`src/rtl/avm_sram_bus_adapter.sv`:
```
// avm_sram_bus_adapter
//   Bridges a 32-bit Avalon-MM slave port onto a 16-bit SRAM controller.
//   Each 32-bit access becomes two 16-bit halves, low half first. The
//   sequence is IDLE -> LO -> HI -> DONE.
//
//   Timing
//     A request seen in IDLE at cycle 0 completes in cycle 3, when
//     s_waitrequest drops to 0. Reads always take this path.
//     With SKIP_EMPTY_HALF=1, a write skips any half whose byte-enable
//     pair is 2'b00.
//
//   Downstream controller
//     Returns read data one cycle after m_read and has no waitrequest.
//
// Parameters
//   SKIP_EMPTY_HALF : 1 = do not issue write halves whose byteenable pair is 2'b00
//
// Ports
//   clk, reset                 : clock; synchronous active-high reset
//   s_address[16:0]            : upstream 32-bit word address
//   s_byteenable[3:0]          : upstream byte lanes
//   s_read, s_write            : upstream request strobes (read wins if both)
//   s_writedata[31:0]          : upstream write data
//   s_readdata[31:0]           : upstream read data (zero outside a read completion)
//   s_waitrequest              : low only in the completion cycle
//   m_address[17:0]            : SRAM halfword address
//   m_byteenable[1:0]          : SRAM byte lanes
//   m_read, m_write            : SRAM strobes (one cycle per half)
//   m_writedata[15:0]          : SRAM write data
//   m_readdata[15:0]           : SRAM read data (one cycle after m_read)
module avm_sram_bus_adapter #(
  parameter bit SKIP_EMPTY_HALF = 1'b1
) (
  input  logic        clk,
  input  logic        reset,
  input  logic [16:0] s_address,
  input  logic [3:0]  s_byteenable,
  input  logic        s_read,
  input  logic        s_write,
  input  logic [31:0] s_writedata,
  output logic [31:0] s_readdata,
  output logic        s_waitrequest,
  output logic [17:0] m_address,
  output logic [1:0]  m_byteenable,
  output logic        m_read,
  output logic        m_write,
  output logic [15:0] m_writedata,
  input  logic [15:0] m_readdata
);

  typedef enum logic [1:0] {
    IDLE = 2'd0,
    LO   = 2'd1,
    HI   = 2'd2,
    DONE = 2'd3
  } state_t;

  state_t      state, state_nx;

  // Request fields captured on acceptance. The bus master may change its
  // inputs afterwards without disturbing the transfer in flight.
  logic [16:0] addr_q;
  logic [3:0]  be_q;
  logic [31:0] wd_q;
  logic        rd_q;

  // Low-half read result. It is sampled in HI, one cycle after the LO strobe.
  logic [15:0] hold_q;

  logic        req;
  logic        req_rd;
  logic        lo_empty;
  logic        hi_empty;
  logic        hi_empty_q;

  assign req      = s_read | s_write;
  assign req_rd   = s_read;           // read takes priority when both are high
  assign lo_empty = (s_byteenable[1:0] == 2'b00);
  assign hi_empty = (s_byteenable[3:2] == 2'b00);
  assign hi_empty_q = (be_q[3:2] == 2'b00);

  // State register and request capture
  always_ff @(posedge clk) begin
    if (reset) begin
      state  <= IDLE;
      addr_q <= '0;
      be_q   <= '0;
      wd_q   <= '0;
      rd_q   <= 1'b0;
      hold_q <= '0;
    end else begin
      state <= state_nx;
      if (state == IDLE && req) begin
        addr_q <= s_address;
        be_q   <= s_byteenable;
        wd_q   <= s_writedata;
        rd_q   <= req_rd;
      end
      if (state == HI && rd_q)
        hold_q <= m_readdata;
    end
  end

  // Next-state logic and outputs
  always_comb begin
    state_nx      = state;
    s_waitrequest = 1'b1;
    s_readdata    = 32'h0;
    m_address     = {addr_q, 1'b0};
    m_byteenable  = 2'b00;
    m_read        = 1'b0;
    m_write       = 1'b0;
    m_writedata   = 16'h0;

    unique case (state)
      IDLE: begin
        if (req) begin
          // Writes may bypass empty halves. Reads always do both.
          if (!req_rd && SKIP_EMPTY_HALF && lo_empty)
            state_nx = hi_empty ? DONE : HI;
          else
            state_nx = LO;
        end
      end

      LO: begin
        m_address    = {addr_q, 1'b0};
        m_byteenable = rd_q ? 2'b11 : be_q[1:0];
        m_read       = rd_q;
        m_write      = !rd_q;
        m_writedata  = wd_q[15:0];
        if (!rd_q && SKIP_EMPTY_HALF && hi_empty_q)
          state_nx = DONE;
        else
          state_nx = HI;
      end

      HI: begin
        m_address    = {addr_q, 1'b1};
        m_byteenable = rd_q ? 2'b11 : be_q[3:2];
        m_read       = rd_q;
        m_write      = !rd_q;
        m_writedata  = wd_q[31:16];
        state_nx     = DONE;
      end

      DONE: begin
        s_waitrequest = 1'b0;
        // m_readdata now carries the high-half result of the HI strobe.
        if (rd_q)
          s_readdata = {m_readdata, hold_q};
        state_nx = IDLE;
      end

      default: state_nx = IDLE;
    endcase
  end

endmodule

```
`config.mk`:
```
export PLATFORM = ihp-sg13g2
export DESIGN_NAME = avm_sram_bus_adapter
export DESIGN_NICKNAME = d
export VERILOG_FILES = /design/src/rtl/avm_sram_bus_adapter.sv
export SDC_FILE = /design/constraint.sdc
export NUM_CORES = 1
export LEC_CHECK = 0
export BUFFER_PORTS_ARGS = -buffer_cell sg13g2_buf_1
export CAP_MARGIN = 15
export CORE_ASPECT_RATIO = 1.1
export CORE_UTILIZATION = 56
export CTS_CLUSTER_SIZE = 4
export DETAILED_ROUTE_END_ITERATION = 8
export GPL_ROUTABILITY_DRIVEN = 0
export GPL_TIMING_DRIVEN = 0
export PLACE_DENSITY = 0.88
export SLEW_MARGIN = 20
export SYNTH_ARGS = -nofsm -noshare
export SYNTH_HDL_FRONTEND = slang
export SYNTH_SLANG_ARGS = --single-unit
```
`constraint.sdc`:
```
create_clock -name clk -period 1.99 [get_ports clk]
set_input_delay 0.199 -clock clk [delete_from_list [all_inputs] [get_ports clk]]
set_output_delay 0.199 -clock clk [all_outputs]
set_load 0.02 [all_outputs]
```
* Yosys cells after proc, flatten, opt, wreduce, memory -nomap -nowiden *
Index checks and enable logic that the tools add are counted.

storage, ports and cells
  input port bits = 73
  flip-flop bits (word level) = 72
  logic and storage cells = 37

operators by class
  equal/unequal tests = 4
  bitwise operators = 1
  multiplexer cells = 15
  reductions and logical operators = 11

operators with widths
  operator            count
  $mux 32             2
  $pmux 16 s2         1
  $logic_not 2->1     4
  $mux 2              4
  $pmux 2 s4          1
  $mux 1              6
  $eq 2x2->1 const B  2
  $logic_and 1x1->1   4
  $pmux 2 s2          1
  $eq 2x1->1 const B  1
  $logic_not 1->1     2
  $ne 2x2->1 const B  1
  $reduce_or 2->1     1
  $or 1x1->1          1

* Logic depth before layout (Yosys ltp) *
Gate-level depths: netlist (run 1).

  depth after elaboration = 5
  depth in mapped cells = 6
  gate-level depth less buffers = 4

* Least setup slack after synthesis (run 1) *
No wires, ideal clock.

  path kind = register to output
  from = register state[1]
  to = output s_readdata[0]
  data arrival time = 0.822 ns
  required time = 1.791 ns
  buffers on the path = 2
  stages on the path, launching flop included = 6
  path slack = 0.969 ns
  cell sequence = dfrbpq_1 buf_16 nand2_2 nor2_2 buf_8 and2_1

on the way
  longest elaborated chain between the ends = 2

RTL lines
  item                      RTL line  source
  start: declaration        58        state_t state, state_nx;
  start signal: assignment  92        state <= state_nx;
  $eq 2x2->1                115       unique case (state)
  $mux 32                   115
  end: declaration          41        output logic [31:0] s_readdata,

No other way between the ends.

* Worst setup path after layout (run 1) *
  from = register state[1]
  to = output m_writedata[6]

on the way
  longest elaborated chain between the ends = 2
  elaborated cells between the ends (all ways) = 3
  classes of those cells = 2 x eq/ne; 1 x mux

RTL lines
  item                                             RTL line  source
  $eq 2x2->1 / $eq 2x1->1 (equally long branches)  115
  $pmux 16 s2 *                                    115
  end: declaration                                 47        output logic [15:0] m_writedata,

Every way passes the cells marked *; elsewhere a longest branch is shown, timed or not.

==> reports/metrics.yaml, run 1 <==
power:
  peakVddDrop_v: 0.004668
  p_sw_share_pct: 22.20
  power_density_nw_per_um2: 418.7
  p_int_w: 0.003018
  p_comb_share_pct: 17.7
  p_total_w: 0.003880
  p_switching_w: 0.0008616
  p_seq_share_pct: 55.9
  power_leakage_nw: 230.9
  p_clk_share_pct: 26.4
sta:
  slew_viol_final: 0
  fin_crit_sh_pct: 92.52
  final.min_clock_period_ns: 1.841
  final.setup.tns_ns: 0
  tightestPinTransition_ns: 0.2607
  fmax_ghz: 0.5431
  fin_skew_ns: 0.009211
  relSlewSlack_pct: 89.60
  hold_violations: 0
  setup_viol: 0
  drv_fanout: 1
  holdWs_ns: 0.02808
  rsz0062_at_grt: "no"
clock_network:
  htreeDepth: 4
  clock_latency_ns: 0.34
  cts_root_buf: "buf_4"
  clockBufferDepth: 2
  path_clk_slew_ns: 0.03
  cts_buffers: 17
  cts_tree: "built"
  clock-sinks: 72
final_layout:
  nets: 772
  drive_gt1_share_pct: 8.369
  synthToLayoutAreaGrowth_pct: 34.04
  final_util_pct: 77.38
  diodes: 0
  nFillCells: 521
global_routing:
  grt_pass1_wl_um: 27230
  grt_pass1_vias: 3941
  grt_overflow: 0
  use_metal3_pct: 16.44
  top_usage_layer: "Metal2"
  grt_start_max_net_pins: 17
  antenna_found_initial: 0
  grtUsageTotal_pct: 11.41
  grt.metal4_usage_pct: 0.1476
  use_metal2_pct: 30.51
synthesis:
  synthCells: 421
  synthSimpleGateAreaFrac_pct: 17.69
  synth_xor_xnor_area_share_pct: 0
  synth_comb_area_leader: "compound AO/OA/AOI/OAI gates"
  ys_types: 28
  synth_area_um2: 6913
  synth_ff_type: "dfrbpq_1"
  yosysWarnings: 1
  ys_ff_latch: 72
  syn_avg_cell_area_um2: 16.42
  yosys-top-cells-area: "dfrbpq_1, a21oi_1, nand3_1"
  synth_area_leader_cell: "dfrbpq_1"
  synth_mux_area_share_pct: 0
  seq_area_frac_synth_pct: 51.03
  synth.most_common_cell: "a21oi_1"
  synth_compound_area_share_pct: 20.07
  yosysTopAreaCellShare_pct: 51.03
  synthTopCellsByCount: "a21oi_1, dfrbpq_1, nand3_1"
outcome:
  violations: "fanout limit"
  outcome: "finished, violations left"
critical_path:
  crit_fanout: 8
  crit_slowest_cell: "dfrbpq_1"
  max_stage_delay_ns: 0.24
  critPathMostFrequentCell: "buf_1"
  crit_type: "flop to primary output"
  critPathTopFamily: "buffers and inverters"
  crit_chain: "buf_16 > buf_1 > nand2b_2 > inv_4 > buf_8 > buf_1 > a22oi_1 > inv_1 > buf_1"
  worst-endpoint-arrival_ns: 1.64
  worst_setup_path_start_kind: "flop"
  r2r_setup_slack_ns: 0.47
  worstPathBufferInverterCount: 7
  worst_setup_path_end_kind: "primary output"
  crit_required_ns: 1.79
placement:
  hpwl_um: 14510
  port-buffer-count: 142
route:
  wire_per_inst_um: 25.48
  wl_um: 17960
  drt-pass1-iter-count: 4
  antenna_left: 0
  via_count: 4028
  route.detailed.drc: 0
  routed_via_density: 5.713
  drt-initial-drc-count: 318
min_path:
  hp-class: "primary input to flop"
job:
  cap_violations: 0
floorplan:
  num_io_pins: 144
  taps: 0
  start_util_pct: 57.73
  core_area_um2: 11980
  die_w_um: 140.9
  num_rows: 30
  die_h_um: 151.5
  dieArea_um2: 21360
==> repair_timing <==
| item | in CTS | in global routing |
|---|---|---|
| setup endpoints to repair | 0 | 1 |
| endpoints found under the hold margin | 0 | 4 |
| setup buffers | 0 | 0 |
| resized for setup | 0 | 1 |
| hold buffers | 0 | 4 |
==> state kept, by name, indices dropped and copies added (netlist names) <==
register	cells
hold_q	16
state	2
be_q	4
wd_q	32
rd_q	1
addr_q	17
==> power groups by stage <==
stage	Combinational, W	Sequential, W	Clock, W
floorplan	0.000418	0.00220	0
global placement	0.000603	0.00219	0
detailed placement	0.000671	0.00219	0
CTS	0.000676	0.00217	0.00103
global route	0.000756	0.00217	0.00110
finish	0.000688	0.00217	0.00102
==> placed cells by master, fill, tap and decap left out <==
cell,synthesis,final
nand2b_1,3,3
and2_1,32,32
dlygate4sd3_1,0,4
buf_1,10,193
dfrbpq_1,72,72
or3_1,1,1
a21o_1,1,1
nand3b_1,1,1
nor2b_2,1,1
nor2_2,2,2
buf_8,11,27
buf_2,7,8
buf_16,1,1
or2_2,1,1
a21oi_1,73,73
inv_1,18,26
nand2b_2,1,1
o21ai_1,57,57
tiehi,1,72
or2_1,1,1
a22oi_1,18,18
nand2_1,17,17
nand2_2,1,1
nor2_1,2,2
buf_4,15,16
nand3_1,69,69
nor3_1,3,3
inv_4,1,1
nor2b_1,1,1
==> area by class of cell <==
class                           instances  area, µm²  area share [%]
Buffer                                 44      658.6           7.108
Clock buffer                           17      391.9           4.229
Clock inverter                          8      43.55          0.4699
Inverter                               19      108.9           1.175
Multi-Input combinational cell        285       2611           28.18
Sequential cell                        72       3527           38.07
Tie cell                               72      522.5           5.639
Timing Repair Buffer                  188       1403           15.14
==> worst reg2reg max path, stage delays in order, from the launching register on <==
cell      delay, ns
dfrbpq_1       0.19
buf_1          0.17
or2_2          0.14
buf_8          0.07
buf_1          0.23
buf_8          0.14
buf_1          0.19
o21ai_1        0.14
a21oi_1        0.11
==> layer usage <==
metal / vias up / wire (µm)
Metal5: - / 0
Metal4: 0 / 1131
Metal3: 177 / 7476
Metal2: 1828 / 9356
Metal1: 2023 / -
==> stage by stage <==
stage	setup slack (ns)	cell area, µm²	cells
final	0.1488	9266	705
after detailed placement	0.5020	8764	676
after global placement	0.8159	8459	634
after global routing	0.01551	9266	705
after CTS	0.1223	9199	701
after floorplan	0.9692	7428	492
==> cells by family (layout without fill, tap and decap cells) <==
| logic type | after synthesis | after routing |
|---|---|---|
| AND/OR/NAND/NOR | 136 | 136 |
| AO/OA/AOI/OAI | 149 | 149 |
| buffers and inverters | 63 | 276 |
| other | 1 | 72 |
| flip-flops | 72 | 72 |
==> worst paths after layout <==
path / to / cells past startpoint / from
max: m_writedata[6] / 9 / state[1]$_SDFFE_PP0P_
min: addr_q[5]$_SDFFE_PP0P_ / 3 / s_address[5]
max reg2reg: wd_q[18]$_SDFFE_PP0P_ / 8 / state[0]$_SDFFE_PP0P_
min reg2reg: hold_q[2]$_SDFFE_PP0P_ / 2 / hold_q[2]$_SDFFE_PP0P_
Note: power is estimated with default switching activity, not from simulation.
==> run 2, diff against run 1 <==
--- a/config.mk
+++ b/config.mk
@@ -13,6 +13,7 @@
 export DETAILED_ROUTE_END_ITERATION = 8
 export GPL_ROUTABILITY_DRIVEN = 0
 export GPL_TIMING_DRIVEN = 0
+export HOLD_SLACK_MARGIN = 0.15
 export PLACE_DENSITY = 0.88
 export SLEW_MARGIN = 20
 export SYNTH_ARGS = -nofsm -noshare
==> run 2 against run 1 <==
Sequential cell count stayed put. Critical path depth is 2 lower. Core utilization is 9.2 points higher. First-iteration DRC count is 45% higher. Sequential share of layout area is 4.0 points lower. Clock-buffer cell count stayed put. The run still ends with fanout limit unresolved. Hold slack better by 0.21 ns. Critical path type unchanged. Cell count is 9.5% higher. Combinational power is 16% higher. Routed wire length is 17% higher.
==> reports/metrics.yaml, run 2 (synthesized netlist as in run 1, its figures left out) <==
route:
  drt-initial-drc-count: 462
  antenna_left: 0
  route.detailed.drc: 0
  drt-pass1-iter-count: 5
  via_count: 4539
  wl_um: 21100
  routed_via_density: 5.880
  wire_per_inst_um: 27.33
clock_network:
  cts_buffers: 17
  clockBufferDepth: 2
  path_clk_slew_ns: 0.04
  clock-sinks: 72
  postCtsSetupBuffers: 0
  cts_root_buf: "buf_4"
  clock_latency_ns: 0.34
  htreeDepth: 4
  cts_tree: "built"
sta:
  final.min_clock_period_ns: 1.840
  fmax_ghz: 0.5434
  tightestPinTransition_ns: 0.2595
  drv_fanout: 1
  hold_violations: 0
  final.setup.tns_ns: 0
  setup_viol: 0
  fin_skew_ns: 0.004880
  relSlewSlack_pct: 89.65
  fin_crit_sh_pct: 92.47
  slew_viol_final: 0
  rsz0062_at_grt: "no"
floorplan:
  start_util_pct: 57.73
  die_w_um: 140.9
  num_rows: 30
  taps: 0
  core_area_um2: 11980
  num_io_pins: 144
  dieArea_um2: 21360
  die_h_um: 151.5
min_path:
  hp-class: "primary input to flop"
power:
  p_comb_share_pct: 19.9
  p_seq_share_pct: 54.2
  p_sw_share_pct: 22.75
  p_switching_w: 0.0009103
  power_leakage_nw: 199.7
  p_int_w: 0.003091
  power_density_nw_per_um2: 386.1
  peakVddDrop_v: 0.004262
  p_clk_share_pct: 25.9
global_routing:
  grt_pass1_vias: 4445
  antenna_found_initial: 0
  grtUsageTotal_pct: 13.57
  grt_pass1_wl_um: 32190
  grt_overflow: 0
  grt_start_max_net_pins: 17
final_layout:
  synthToLayoutAreaGrowth_pct: 49.92
  top_regs: "wd_q (32), addr_q (17), hold_q (16)"
  nets: 839
  mostFrequentLayoutCell: "buf_1"
  diodes: 0
  drive_gt1_share_pct: 7.902
  nFillCells: 382
  final_util_pct: 86.55
  top_register: "wd_q"
  final_cell_mix: "buf_1, a21oi_1, dfrbpq_1, tiehi, dlygate4sd3_1"
  largest_reg_flops: 32
critical_path:
  crit_path_end: "m_writedata[10]"
  crit_required_ns: 1.79
  max_stage_delay_ns: 0.27
  crit_chain: "buf_1 > nor2b_2 > buf_4 > buf_1 > a22oi_1 > inv_1 > buf_1"
  crit_type: "flop to primary output"
  r2r_start: "state[0]$_SDFFE_PP0P_"
  crit_fanout: 8
  critPathMostFrequentCell: "buf_1"
  ff2ff_path_depth: 9
  worst_setup_path_end_kind: "primary output"
  reg2reg_to: "rd_q$_SDFFE_PP0P_"
  crit_start: "state[0]$_SDFFE_PP0P_"
  worst_setup_path_start_kind: "flop"
  crit_slowest_cell: "nor2b_2"
  worst-endpoint-arrival_ns: 1.64
  r2r_setup_slack_ns: 0.22
outcome:
  violations: "fanout limit"
  outcome: "finished, violations left"
job:
  cap_violations: 0
placement:
  port-buffer-count: 142
  hpwl_um: 14510
-- run 2: cell count changes in the layout (fill, tap and decap cells not counted), sizes merged --
cell	change
dlygate4sd3	+67
-- run 2: power by group through the flow --
| stage | combinational (W) | sequential [W] | clock [W] |
|---|---|---|---|
| floorplan | 0.000418 | 0.00220 | 0 |
| detailed placement | 0.000671 | 0.00219 | 0 |
| finish | 0.000796 | 0.00217 | 0.00104 |
| global placement | 0.000603 | 0.00219 | 0 |
| global route | 0.000859 | 0.00218 | 0.00111 |
| CTS | 0.000762 | 0.00217 | 0.00103 |
-- run 2: worst min path at each step --
stage	from	to	slack, ns	depth (start not counted)
after floorplan	hold_q[0]$_SDFFE_PP0P_	hold_q[0]$_SDFFE_PP0P_	0.28	2
after global placement	hold_q[15]$_SDFFE_PP0P_	hold_q[15]$_SDFFE_PP0P_	0.29	2
after detailed placement	hold_q[9]$_SDFFE_PP0P_	hold_q[9]$_SDFFE_PP0P_	0.29	2
after CTS	reset	state[1]$_SDFFE_PP0P_	0.22	4
after global routing	reset	wd_q[17]$_SDFFE_PP0P_	0.22	3
final	reset	wd_q[17]$_SDFFE_PP0P_	0.23	3
-- run 2: worst max-delay path: cells and delay by family, from the launching register on --
kind	cells	cell delay, ns
AOI/OAI and AO/OA	1	0.12
buffers and inverters	5	0.73
DFF	1	0.19
and+or+nand+nor	1	0.27
-- run 2: what timing repair did --
action / CTS / global route
hold endpoints to repair: 72 / 0
setup endpoints to repair: 0 / 18
hold buffers: 71 / 0
resized for setup: 0 / 3
-- run 2: stage by stage --
stage	cell area, µm²	hold slack (ns)	setup WS, ns	power (W)	instances
2_1_floorplan	7428	0.2768	0.9692	0.002614	492
3_3_place_gp	8459	0.2852	0.8159	0.002789	634
3_5_place_dp	8764	0.2934	0.5020	0.002858	676
4_1_cts	10360	0.2237	0.1223	0.003960	772
5_1_grt	10360	0.2213	0.04143	0.004142	772
6_report	10360	0.2348	0.1499	0.004002	772
-- run 2: routing by layer --
metal   vias to the layer above  global-route usage [%]  part of all wire, %  wire, µm
Metal5                        -                       0                0.052        11
Metal4                        4                   1.750                  9.8      2072
Metal3                      292                   18.24                   39      8246
Metal2                     2100                   36.39                   51     10770
Metal1                     2143                       -                    -         -
-- run 2: cell type report --
cell class	instances	area, µm²	area share [%]
Buffer	44	658.6	6.355
Clock buffer	17	391.9	3.781
Clock inverter	8	43.55	0.4202
Inverter	19	108.9	1.050
Multi-Input combinational cell	285	2611	25.19
Sequential cell	72	3527	34.03
Tie cell	72	522.5	5.042
Timing Repair Buffer	255	2500	24.12
==> run 3, diff against run 2 <==
--- a/config.mk
+++ b/config.mk
@@ -15,6 +15,7 @@
 export GPL_TIMING_DRIVEN = 0
 export HOLD_SLACK_MARGIN = 0.15
 export PLACE_DENSITY = 0.88
+export RECOVER_POWER = 50
 export SLEW_MARGIN = 20
 export SYNTH_ARGS = -nofsm -noshare
 export SYNTH_HDL_FRONTEND = slang
==> run 3 against run 2 <==
The flow still finishes with violations (fanout limit). Power fell by 1.2%. Largest cell class unchanged. Hold slack improved by 0.0020 ns. Register-to-register slack got worse by 0.05 ns. Combinational power fell by 6.3%.
==> reports/metrics.yaml, run 3 (synthesized netlist as in run 1, its figures left out) <==
floorplan:
  dieArea_um2: 21360
  die_h_um: 151.5
  taps: 0
  start_util_pct: 57.73
  num_rows: 30
  num_io_pins: 144
  die_w_um: 140.9
  core_area_um2: 11980
power:
  power_leakage_nw: 201.6
  p_total_w: 0.003953
  peakVddDrop_v: 0.003933
  power_density_nw_per_um2: 386.6
route:
  wl_um: 21150
  drt-pass1-iter-count: 4
  drt-initial-drc-count: 523
  routed_via_density: 5.948
  via_count: 4592
  route.detailed.drc: 0
  antenna_left: 0
  wire_per_inst_um: 27.39
sta:
  fmax_ghz: 0.5431
  setup_viol: 0
  final.setup.tns_ns: 0
  slew_viol_final: 0
  fin_skew_ns: 0.006014
  rsz0062_at_grt: "no"
  fin_crit_sh_pct: 92.52
  relSlewSlack_pct: 90.75
  final.min_clock_period_ns: 1.841
  drv_fanout: 1
  holdWs_ns: 0.2368
  tightestPinTransition_ns: 0.2319
  hold_violations: 0
critical_path:
  ff2ff_path_depth: 9
  worst-endpoint-arrival_ns: 1.64
  critPathMostFrequentCell: "buf_1"
  worst_setup_path_end_kind: "primary output"
  critPathTopFamily: "buffers and inverters"
  max_stage_delay_ns: 0.24
  worstPathBufferInverterCount: 5
  worst_setup_path_start_kind: "flop"
  crit_required_ns: 1.79
  r2r_setup_slack_ns: 0.17
  crit_type: "flop to primary output"
  crit_chain: "buf_16 > buf_2 > nand2_1 > nor2_2 > buf_8 > buf_1 > and2_1 > buf_1"
  crit_start: "state[1]$_SDFFE_PP0P_"
  r2r_start: "state[0]$_SDFFE_PP0P_"
  crit_slowest_cell: "dfrbpq_1"
  crit_fanout: 8
  reg2reg_to: "rd_q$_SDFFE_PP0P_"
final_layout:
  synthToLayoutAreaGrowth_pct: 47.90
  nFillCells: 403
  stdcell_area_um2: 10220
  final_cell_mix: "buf_1, a21oi_1, dfrbpq_1, tiehi, dlygate4sd3_1"
  diodes: 0
  nets: 839
  largest_reg_flops: 32
  top_regs: "wd_q (32), addr_q (17), hold_q (16)"
  register_area_um2: 3527
  top_register: "wd_q"
  multi_input_area_um2: 2604
  drive_gt1_share_pct: 5.570
  mostFrequentLayoutCell: "buf_1"
clock_network:
  path_clk_slew_ns: 0.04
  clock-sinks: 72
  postCtsSetupBuffers: 0
  clockBufferDepth: 2
  cts_tree: "built"
  clock_latency_ns: 0.34
  cts_buffers: 17
  htreeDepth: 4
  cts_root_buf: "buf_4"
placement:
  placed_cell_area_um2: 8764
  hpwl_um: 14510
  port-buffer-count: 142
min_path:
  hold_depth: 3
  hp-class: "primary input to flop"
  hold_end: "wd_q[17]$_SDFFE_PP0P_"
  min-delay-start: "reset"
global_routing:
  grt_start_max_net_pins: 17
  grt_overflow: 0
  grtUsageTotal_pct: 13.57
  antenna_found_initial: 0
  grt_pass1_vias: 4445
  grt_pass1_wl_um: 32190
outcome:
  outcome: "finished, violations left"
  violations: "fanout limit"
job:
  cap_violations: 0
run 3: changes by cell type in the layout (fill, tap and decap cells not counted):
cell           previous run  this run
buf_4                    16         9
nor2_2                    2         1
nor2_1                    2         3
buf_8                    27        22
dlygate4sd2_1             0         1
buf_2                    10         6
nand2_2                   1         0
nand2_1                  17        18
buf_1                   191       206
run 3: metal layers:
layer | routed length [µm] | global-route usage (%)
Metal5 | 0 | 0
Metal4 | 1873 | 1.750
Metal2 | 11010 | 36.39
Metal3 | 8263 | 18.24
run 3: report_power, final:
| part | switching (W) | total, W | internal [W] |
|---|---|---|---|
| clock | 0.000418 | 0.00104 | 0.000618 |
| combinational | 0.000439 | 0.000746 | 0.000307 |
| sequential | 0.0000490 | 0.00217 | 0.00212 |
| total | 0.000906 | 0.00395 | 0.00305 |
run 3: worst max-delay path by stage:
stage,endpoint,slack (ns),cells past startpoint
global route,rd_q$_SDFFE_PP0P_,0.03,9
floorplan,s_readdata[0],0.97,5
CTS,m_writedata[14],0.12,9
finish,s_readdata[26],0.15,8
global placement,m_read,0.82,5
detailed placement,m_writedata[12],0.50,9
run 3: worst reg2reg max path: cells and delay by family (launching register included):
kind / cells / stage delay (ns)
AOI/OAI and AO/OA: 1 / 0.08
buffers and inverters: 6 / 1.20
DFF: 1 / 0.19
and+or+nand+nor: 2 / 0.24
run 3: per-stage QoR:
step	cells	utilization [%]	setup WS [ns]
after floorplan	492	-	0.9692
after global placement	634	70.64	0.8159
after detailed placement	676	73.18	0.5020
after CTS	772	86.50	0.1223
after global routing	772	85.38	0.02676
final	772	85.38	0.1489
run 3: area by class of cell:
type	instances	area share (%)
Buffer	44	5.146
Clock buffer	17	3.833
Clock inverter	8	0.4259
Inverter	19	1.065
Multi-Input combinational cell	285	25.47
Sequential cell	72	34.50
Tie cell	72	5.111
Timing Repair Buffer	255	24.45
run 3: repair_timing:
item	in CTS	in global routing
hold buffers	71	0
setup endpoints to repair	0	18
hold endpoints to repair	72	0
resized for setup	0	3
